File: src/rtl/digit_entry_ctrl_pkg.sv
// digit_entry_ctrl_pkg: shared FSM encoding and parameter defaults
package digit_entry_ctrl_pkg;
    typedef enum logic [1:0] {
        IDLE     = 2'd0,
        COMMIT   = 2'd1,
        WAIT_REL = 2'd2
    } state_e;
    localparam int DB_CYCLES_DEF = 4;
    localparam int MAX_DIGIT_DEF = 9;
endpackage

File: src/rtl/digit_entry_ctrl_btn_debounce_pulse.sv
// btn_debounce_pulse: shift-register debouncer with a one-cycle rising-edge pulse
module btn_debounce_pulse #(
    parameter int DB_CYCLES = 4
) (
    input  logic clk,
    input  logic rst,
    input  logic raw,
    output logic level,
    output logic pulse
);
    logic [DB_CYCLES-1:0] sh_q;
    logic                 level_q;
    logic                 prev_q;
    // level only moves once the whole window agrees; prev delays it for edge detection
    always_ff @(posedge clk or posedge rst) begin
        if (rst) begin
            sh_q    <= '0;
            level_q <= 1'b0;
            prev_q  <= 1'b0;
        end else begin
            sh_q    <= {sh_q[DB_CYCLES-2:0], raw};
            level_q <= (&sh_q) ? 1'b1 : (~|sh_q) ? 1'b0 : level_q;
            prev_q  <= level_q;
        end
    end
    assign level = level_q;
    assign pulse = level_q & ~prev_q;
endmodule

File: src/rtl/digit_entry_ctrl.sv
// digit_entry_ctrl: debounced BCD digit editor that issues a one-cycle load strobe on enter
module digit_entry_ctrl
    import digit_entry_ctrl_pkg::*;
#(
    parameter int DB_CYCLES = DB_CYCLES_DEF,
    parameter int MAX_DIGIT = MAX_DIGIT_DEF
) (
    input  logic       clk,
    input  logic       rst,
    input  logic       btn_inc,
    input  logic       btn_dec,
    input  logic       btn_enter,
    output logic [3:0] digit,
    output logic [3:0] load_data,
    output logic       load_n
);
    localparam logic [3:0] MAX_D = 4'(MAX_DIGIT);
    logic       inc_p, dec_p, ent_p, ent_lvl;
    state_e     state_q, state_d;
    logic [3:0] digit_q, digit_d;
    logic [3:0] load_data_q, load_data_d;
    logic       load_n_q, load_n_d;

    btn_debounce_pulse #(.DB_CYCLES(DB_CYCLES)) u_inc (
        .clk(clk), .rst(rst), .raw(btn_inc), .level(), .pulse(inc_p)
    );
    btn_debounce_pulse #(.DB_CYCLES(DB_CYCLES)) u_dec (
        .clk(clk), .rst(rst), .raw(btn_dec), .level(), .pulse(dec_p)
    );
    btn_debounce_pulse #(.DB_CYCLES(DB_CYCLES)) u_ent (
        .clk(clk), .rst(rst), .raw(btn_enter), .level(ent_lvl), .pulse(ent_p)
    );

    // enter has priority over edits; WAIT_REL ignores all pulses until enter is released
    always_comb begin
        state_d     = state_q;
        digit_d     = digit_q;
        load_data_d = load_data_q;
        load_n_d    = 1'b1;
        case (state_q)
            IDLE: begin
                if (ent_p) begin
                    state_d     = COMMIT;
                    load_data_d = digit_q;
                    load_n_d    = 1'b0;
                end else if (inc_p && !dec_p) begin
                    digit_d = (digit_q == MAX_D) ? 4'd0 : digit_q + 4'd1;
                end else if (dec_p && !inc_p) begin
                    digit_d = (digit_q == 4'd0) ? MAX_D : digit_q - 4'd1;
                end
            end
            COMMIT:   state_d = WAIT_REL;
            WAIT_REL: state_d = ent_lvl ? WAIT_REL : IDLE;
            default:  state_d = IDLE;
        endcase
    end

    // all outputs are registered so the downstream register sees glitch-free data and strobe
    always_ff @(posedge clk or posedge rst) begin
        if (rst) begin
            state_q     <= IDLE;
            digit_q     <= 4'd0;
            load_data_q <= 4'd0;
            load_n_q    <= 1'b1;
        end else begin
            state_q     <= state_d;
            digit_q     <= digit_d;
            load_data_q <= load_data_d;
            load_n_q    <= load_n_d;
        end
    end

    assign digit     = digit_q;
    assign load_data = load_data_q;
    assign load_n    = load_n_q;
endmodule

File: config.mk
export PLATFORM = asap7
export DESIGN_NAME = digit_entry_ctrl
export DESIGN_NICKNAME = d
export VERILOG_FILES = /design/src/rtl/digit_entry_ctrl_pkg.sv /design/src/rtl/digit_entry_ctrl_btn_debounce_pulse.sv /design/src/rtl/digit_entry_ctrl.sv
export SDC_FILE = /design/constraint.sdc
export NUM_CORES = 1
export LEC_CHECK = 0
export BUFFER_PORTS_ARGS = -buffer_cell BUFx4_ASAP7_75t_R
export CAP_MARGIN = 25
export CELL_PAD_IN_SITES_DETAIL_PLACEMENT = 0
export CELL_PAD_IN_SITES_GLOBAL_PLACEMENT = 1
export CORE_MARGIN = 0.5
export CORE_UTILIZATION = 47
export CORNER = BC
export DETAILED_ROUTE_END_ITERATION = 16
export HOLD_SLACK_MARGIN = 2.0
export PLACE_DENSITY_LB_ADDON = 0.1
export SETUP_SLACK_MARGIN = 50.0
export SLEW_MARGIN = 20
export SYNTH_ARGS = -nofsm -noshare
export SYNTH_HDL_FRONTEND = slang
export SYNTH_SLANG_ARGS = --single-unit
File: constraint.sdc
# times in ps, capacitances in fF
create_clock -name clk -period 224 [get_ports clk]
set_clock_uncertainty 15 [all_clocks]
set_input_delay 22.4 -clock clk [delete_from_list [all_inputs] [get_ports clk]]
set_output_delay 22.4 -clock clk [all_outputs]
set_load 2 [all_outputs]
# --- Yosys cells after proc, flatten, opt, wreduce, memory -nomap -nowiden ---
# Index checks and enable logic that the tools add are counted.
# Widths: inputs -> output; s select.
totals:
  ff_bits: 29
  word_cells: 59
classes:
  n_addsub: 2
  n_eq_ne: 7
  muxes: 15
  n_bitwise: 7
  n_reduce_logical: 15
ops:
  columns: ["operator", "n"]
  rows:
  - ["$mux 4", 4]
  - ["$reduce_and 4->1", 3]
  - ["$reduce_or 4->1", 3]
  - ["$mux 1", 8]
  - ["$ne 2x1->1 const B", 3]
  - ["$pmux 2 s3", 1]
  - ["$add 4x1->4 const B", 1]
  - ["$eq 4x4->1 const B", 1]
  - ["$logic_not 4->1", 1]
  - ["$mux 2", 2]
  - ["$not 1->1", 4]
  - ["$sub 4x1->4 const B", 1]
  - ["$and 1x1->1", 3]
  - ["$reduce_and 3->1", 1]
  - ["$eq 2x1->1 const B", 1]
  - ["$eq 2x2->1 const B", 1]
  - ["$logic_and 1x1->1", 2]
  - ["$logic_not 1->1", 2]
  - ["$logic_not 2->1", 1]
  - ["$ne 2x2->1 const B", 1]
  - ["$reduce_and 2->1", 1]
  - ["$reduce_bool 2->1", 1]

# --- Depth between registers and ports, before layout ---
# Gate-level depths: netlist (run 1).
depth:
  word_depth: 6
  mapped_depth: 6
  mapped_depth_nobuf: 5

# --- Hierarchy ---
# Synthesis (run 1) repeated with hierarchy kept, for this count alone.
unflattened:
  hier_cells: 118
  area_unflattened_um2: 18.546
modules_own_cells:
  columns: ["mod", "instances", "cells_each", "area_each_um2"]
  rows:
  - ["btn_debounce_pulse", 3, 17, 3.091]
  - ["digit_entry_ctrl", 1, 67, 9.273]

# --- Worst setup path after synthesis (run 1) ---
# No wires, ideal clock.
synth_timing:
  kind: "flip-flop to flip-flop"
  start: "register u_inc.level_q, in the netlist u_inc.level"
  end: "register digit_q[2], in the netlist digit[2]"
  arrival_time_ps: 155.1
  required_time_ps: 194.1
  path_slack_ps: 38.9
  path_stages_with_launch: 7
  path_buffers: 1
  synth_period_minus_slack_ps: 185.1
  cell_sequence: "DFFASRHQNx1 -> INVx3 -> OA211x2 -> BUFx6f -> OR3x1 -> OAI22x1 -> AO221x1"
synth_between:
  elab_chain_len: 5
synth_rtl:
  columns: ["element", "line", "text"]
  rows:
  - ["from (decl)", "digit_entry_ctrl_btn_debounce_pulse.sv:12", "logic level_q;"]
  - ["from (signal assigned)", "digit_entry_ctrl_btn_debounce_pulse.sv:22", "level_q <= (&sh_q) ? 1'b1 : (~|sh_q) ? 1'b0 : level_q;"]
  - ["$and 1x1->1 *", "digit_entry_ctrl_btn_debounce_pulse.sv:27", "assign pulse = level_q & ~prev_q;"]
  - ["$logic_not 1->1", "digit_entry_ctrl.sv:48", "end else if (dec_p && !inc_p) begin"]
  - ["$logic_and 1x1->1", "digit_entry_ctrl.sv:48", null]
  - ["$reduce_bool 2->1 (no line)", null, null]
  - ["$reduce_and 3->1 (no line)", null, null]
  - ["to (signal assigned)", "digit_entry_ctrl.sv:67", "digit_q <= digit_d;"]
  - ["to (decl)", "digit_entry_ctrl.sv:20", "logic [3:0] digit_q, digit_d;"]
# Mark *: on every way between the ends. The rest lies on a longest branch, timed or not.
# A chain may end at the register's enable or synchronous reset.

# --- Worst setup path after layout (run 1) ---
layout_timing:
  start: "register u_inc.level_q, in the netlist u_inc.level"
  end: "register digit_q[1], in the netlist digit[1]"
# The elaborated chain is that of the path after synthesis.

==> summary.md, run 1 <==
| Metric | Value |
|---|---|
| Worst Path Required | 233 ps |
| # placed instances | 199 |
| Io pins | 14 |
| 1st-pass router iterations | 2 |
| CTS Buffer Depth | 2 |
| Dominant synthesized flop cell | DFFASRHQNx1 |
| Hold slack | 10.4 ps |
| Hold depth | 4 |
| CP endpoint kind | register |
| Die X | 7.20 µm |
| Via count | 1208 |
| Initial drt markers | 23 |
| Slew at the pin closest to its max-slew limit | 67.5 ps |
| Flops & latches, synth | 29 |
| Critical Path AT | 188 ps |
| Total track usage | 0.0758 |
| Headroom to the max-slew limit | 0.789 |
| Die height | 7.20 µm |
| Ratio of cells with drive above 1 in the final layout | 0.315 |
| Die area | 51.9 µm² |
| Cell variety after synth | 22 |
| Setup CP Type | register to register |
| Leakage power | 11.6 nW |
| Min-Delay Startpoint | btn_dec |
| Drt wl/cell | 1.19 µm |
| Post-route DRC | 0 |
| Final min period | 179 ps |
| Critical path fanouts, max | 6 |
| Antenna cells | 0 |
| Outcome | complete, no violations |
| Slew Viols, Final | 0 |
| Register area share after synthesis | 0.608 |
| Cell Area, Synth | 18.1 µm² |
| Total CTS buffers | 5 |
| Final setup violating endpoints | 0 |
| H-tree depth | 2 |
| Yosys warnings | 1 |
| Worst R2R Start | u_inc.level |
| Nets@finish | 189 |
| Reg2reg setup slack | 45 ps |
| Pwr dens | 26700 nW/µm² |
| Reg clk slew, reported paths | 19 ps |
| Post-DP HPWL | 188 µm |
| Synth area leader | DFFASRHQNx1 |
| Syn-to-layout area delta | 34.1% |
| Cell count after synthesis | 115 |
| Max-cap violations | 0 |
| Min setup slack post-route | 45.5 ps |
| First-pass GRT wire length | 471 µm |
| Post-synth ARST share | 1.00 |
| Commonest non-fill, non-tap cells in the layout | 29 x DFFASRHQNx1, 29 x TIEHIx1, 27 x INVx1, 17 x BUFx2 |
| Worst-Skew Late Latency | 36 ps |
| Post-DRT Antenna Nets | 0 |
| Tcrit/Tclk final | 0.797 |
| Hold path endpoint | u_dec.sh_q[0] |
| Worst r2r dst | digit[1] |
| Setup TNS | 0 ps |
| GR Overflow Total | 0 |
| Final WL | 271 µm |
| CTS sink cnt | 29 |
| IO buf count | 13 |
| Post-synth top area share | 0.608 |
| Vias per std cell | 5.30 |
| CTS tree | done |
| Syn_area_per_cell | 0.157 µm² |
| VDD IR max | 7.82 mV |
| Vias in the first global route | 1112 |
| RSZ-0062 raised after global routing | true |
| Clk root buf | BUFx2 |
| Starting Density | 0.494 |
| Maximum clock rate | 5.60 GHz |
| Layout Cells excl Fill | 228 |
| FP Rows | 22 |
| Worst reg-to-reg path cell count | 6 |
| Pin count of the biggest net entering global routing | 20 |
| Final Hold Viols | 0 |
| Ranking of synthesized cells by area | DFFASRHQNx1 61%, INVx1 6.5%, OA21x2 4.5% |
| HP Class | primary input to register |
| Core area | 36.6 µm² |
| Pre-CTS setup slack | 36.6 ps |
| RePlAce Congestion | 0.490 |
| Startpoint types | register |
## final cells by class
cell class / instances / area, µm²
fill: 193 / 12.3
sequential: 29 / 11.0
multi-input combinational: 53 / 5.42
timing repair buffer: 38 / 3.41
tap: 44 / 1.28
tie: 29 / 1.27
inverter: 28 / 1.25
clock buffer: 7 / 0.612
## worst max path at each step
stage                     start       end  slack (ps)  depth (start not counted)
detailed placement  u_inc.level  digit[3]          37                          5
floorplan           u_inc.level  digit[2]          41                          6
CTS                 u_inc.level  digit[1]          43                          6
global placement    u_inc.level  digit[3]          38                          5
finish              u_inc.level  digit[1]          45                          6
global route        u_inc.level  digit[1]          40                          6
## registers in the layout, summed over array words and instances, names as in the netlist
name / count
u_dec.sh_q: 4
digit: 4
load_n: 1
load_data: 4
u_ent.level: 1
state_q: 2
u_ent.sh_q: 4
u_inc.sh_q: 4
u_dec.prev_q: 1
u_inc.prev_q: 1
u_inc.level: 1
u_ent.prev_q: 1
u_dec.level: 1
## cells in the mapped netlist, types with 2 or more instances
master       instances
DFFASRHQNx1         29
AND5x1               2
XNOR2x2              2
OA21x2               8
OA211x2              2
AO21x1               6
OR3x1                7
BUFx2                3
AND3x1               5
INVx1               27
NAND2x1              6
OAI21x1              4
NOR2x1               4
AOI21x1              2
## per-layer routing
layer | wire length, µm | track usage | up-vias
M7 | 0 | 0 | -
M6 | 0 | 0 | 0
M5 | 6 | 0.0282 | 0
M4 | 20 | 0.0373 | 12
M3 | 145 | 0.155 | 46
M2 | 98 | 0.154 | 678
M1 | - | - | 472
## power by group
group / internal, mW / total (mW) / switching [mW]
clock: 0.0557 / 0.119 / 0.0638
combinational: 0.149 / 0.285 / 0.136
sequential: 0.223 / 0.243 / 0.0205
total: 0.428 / 0.648 / 0.220
## worst max-delay path: stages, from the launching register on
cell         delay [ps]
DFFASRHQNx1          50
INVx3                 6
OA211x2              33
BUFx6f               18
AO21x1               17
AOI211x1             10
OA21x2               18
## cell families (layout without fill, tap and decap cells)
family | Yosys count | count (layout) | share of synthesized area
buffers and inverters | 32 | 73 | 0.0895
and+or+nand+nor | 26 | 26 | 0.131
other | 1 | 29 | 0.00242
AOI/OAI and AO/OA | 25 | 25 | 0.152
DFF | 29 | 29 | 0.608
xor gates and xnor gates | 2 | 2 | 0.0177
## repair_timing
item,4_1_cts,5_1_grt
hold endpoints to repair,13,0
setup endpoints to repair,7,4
pin swaps,4,2
hold buffers,11,0
setup buffers,10,1
gates resized for setup,3,0
## stage by stage
step                instance area [µm²]   util  power (mW)
global placement                   21.8  0.596       0.503
finish                             24.2  0.663       0.648
detailed placement                 21.8  0.596       0.505
floorplan                          19.3      -       0.441
CTS                                24.2  0.661       0.650
global route                       24.2  0.663       0.669
Note: power is estimated with default switching activity, not from simulation.
==> run 2, diff against run 1 <==
- clock period: 224 -> 180 ps (I/O delays scaled with it)
==> run 2 against run 1 <==
Compared with the run above:
- the run now ends with setup timing unresolved
- total power grew 40%
- fmax shrank 1.2%
- global-route usage grew 0.37 points
- die area is the same
- hold slack lost 4.7 ps
- critical path type unchanged
- routed wire length grew 5.5%
==> summary.md, run 2 (synthesis gave the netlist of run 1 again) <==
| Metric | Value |
|---|---|
| Top Family by Delay on Critical Path | compound AO/OA/AOI/OAI gates |
| Worst-Skew Late Latency | 35 ps (about the same) |
| Die area | 51.9 µm² (unchanged) |
| Clk root buf | BUFx2 |
| Min setup slack post-route | -0.626 ps (-46.1 ps) |
| Crit-path max cell delay | 52 ps (+2 ps) |
| RePlAce Congestion | 0.504 (+2.7%) |
| Total track usage | 0.0795 (+0.00375) |
| FP Rows | 22 (unchanged) |
| GR Overflow Total | 0 (unchanged) |
| RSZ-0062 raised after global routing | true |
| Total CTS buffers | 5 (unchanged) |
| Setup CP Type | register to register |
| Tcrit/Tclk final | 1.00 (+0.206) |
| HP Class | primary input to register |
| Fillers | 193 (unchanged) |
| Total power | 0.904 mW (+40%) |
| Leakage power | 13.2 nW (+14%) |
| Slew at the pin closest to its max-slew limit | 83.1 ps (+15.6 ps) |
| # placed instances | 205 (+3.0%) |
| H-tree depth | 2 (unchanged) |
| Syn-to-layout area delta | 42.3% |
| Post-DP HPWL | 200 µm (+6.8%) |
| Critical Path AT | 188 ps (about the same) |
| Post-route DRC | 0 (unchanged) |
| Drt wl/cell | 1.19 µm (-0.16%) |
| Maximum clock rate | 5.54 GHz (-1.2%) |
| Final setup violating endpoints | 2 (+2) |
| Hold slack | 5.76 ps (-4.68 ps) |
| Layout Cells excl Fill | 241 (+5.7%) |
| Startpoint types | register |
| Max-cap violations | 0 (unchanged) |
| Nets@finish | 202 (+6.9%) |
| Pin count of the biggest net entering global routing | 18 (-10%) |
| Vias per std cell | 5.22 (-1.6%) |
| Final Hold Viols | 0 (unchanged) |
| Starting Density | 0.494 (unchanged) |
| CP bufs+invs | 1 (-1) |
| Crit-path slowest cell | DFFASRHQNx1 |
| Io pins | 14 (unchanged) |
| Fin area | 25.7 µm² (+6.1%) |
| Worst Path Required | 188 ps (-46 ps) |
| Headroom to the max-slew limit | 0.740 (-0.0487) |
| Commonest non-fill, non-tap cells in the layout | 29 x DFFASRHQNx1, 29 x TIEHIx1, 25 x BUFx3, 22 x INVx1, 17 x BUFx2 |
| Pre-CTS setup slack | 2.85 ps (-33.7 ps) |
| Slew Viols, Final | 0 (unchanged) |
| Area post-placement | 22.4 µm² (+2.7%) |
| Final min period | 181 ps (+2.10 ps) |
| Core area | 36.6 µm² (unchanged) |
| Ratio of cells with drive above 1 in the final layout | 0.391 (+0.0756) |
| CP endpoint kind | register |
| VDD IR max | 9.93 mV (+27%) |
| Antenna cells | 0 (unchanged) |
| CTS Buffer Depth | 2 (unchanged) |
| Via count | 1257 (+4.1%) |
| CTS tree | done |
| Die height | 7.20 µm (unchanged) |
| Final WL | 286 µm (+5.5%) |
| Outcome | finished, violations left |
| Vias in the first global route | 1215 (+9.3%) |
| Pwr dens | 35100 nW/µm² (+32%) |
| Critical path fanouts, max | 8 (+2) |
| IO buf count | 13 (unchanged) |
| Failing checks | setup timing |
| Initial drt markers | 29 (+26%) |
| Die X | 7.20 µm (unchanged) |
| Reg clk slew, reported paths | 19 ps (about the same) |
| CTS sink cnt | 29 (unchanged) |
| 1st-pass router iterations | 4 (+2) |
| CP cell instances | INVx3 -> OA211x2 -> OAI21x1 -> OR3x1 -> AO221x1 |
| First-pass GRT wire length | 495 µm (+5.1%) |
| Post-DRT Antenna Nets | 0 (unchanged) |
run 2: cell types whose count changed in the layout (fill, tap and decap cells not counted), sizes merged:
cell / change
BUF: +12
INV: +1
run 2: per-layer routing:
metal,GRT usage,vias up,wire [µm],share of wire
M1,-,498,-,-
M2,0.162,688,101,0.35
M3,0.165,59,151,0.53
M4,0.0265,12,24,0.084
M5,0.0387,0,9,0.031
M6,0,0,0,0
M7,0,-,0,0
run 2: area by class of cell:
cell class	count	area, µm²	area share
clock buffers	7	0.612	0.0238
inverters	28	1.36	0.0527
multi-input cells	53	5.44	0.211
flip-flops and latches	29	11.0	0.427
well taps	44	1.28	0.0499
tie cells	29	1.27	0.0493
repair buffers	50	4.71	0.183
repair inverters	1	0.0583	0.00227
run 2: worst min-delay path: cells and delay by family:
kind,cells,cell delay (ps)
buffers and inverters,4,52
run 2: power breakdown:
| part | total, mW | leakage, nW | internal (mW) | switching [mW] |
|---|---|---|---|---|
| clock | 0.146 | 0.413 | 0.0692 | 0.0770 |
| combinational | 0.452 | 9.27 | 0.255 | 0.197 |
| sequential | 0.306 | 3.54 | 0.277 | 0.0282 |
run 2: metrics by stage:
step	TNS (ps)	util
after floorplan	-5.65	-
after global placement	0	0.613
after detailed placement	0	0.613
after CTS	0	0.684
after global routing	-7.27	0.703
final	-0.690	0.703
run 2: worst paths after layout:
path,slack [ps],from,depth (start not counted),endpoint
setup reg to reg,-0.6,u_inc.level,5,digit[2]
hold / removal,6,btn_enter,4,u_ent.sh_q[0]
hold reg to reg,20,u_dec.sh_q[0],1,u_dec.sh_q[1]
setup / recovery,-0.6,u_inc.level,5,digit[2]
max in group asynchronous,84,rst,5,u_dec.sh_q[3]
min in group asynchronous,12,rst,4,u_ent.level
run 2: repair_timing:
item,CTS,global route
cloned,1,0
setup endpoints to repair,18,18
pin swaps,1,2
resized for setup,16,5
endpoints found under the hold margin,15,0
hold buffers,11,0
setup buffers,10,7
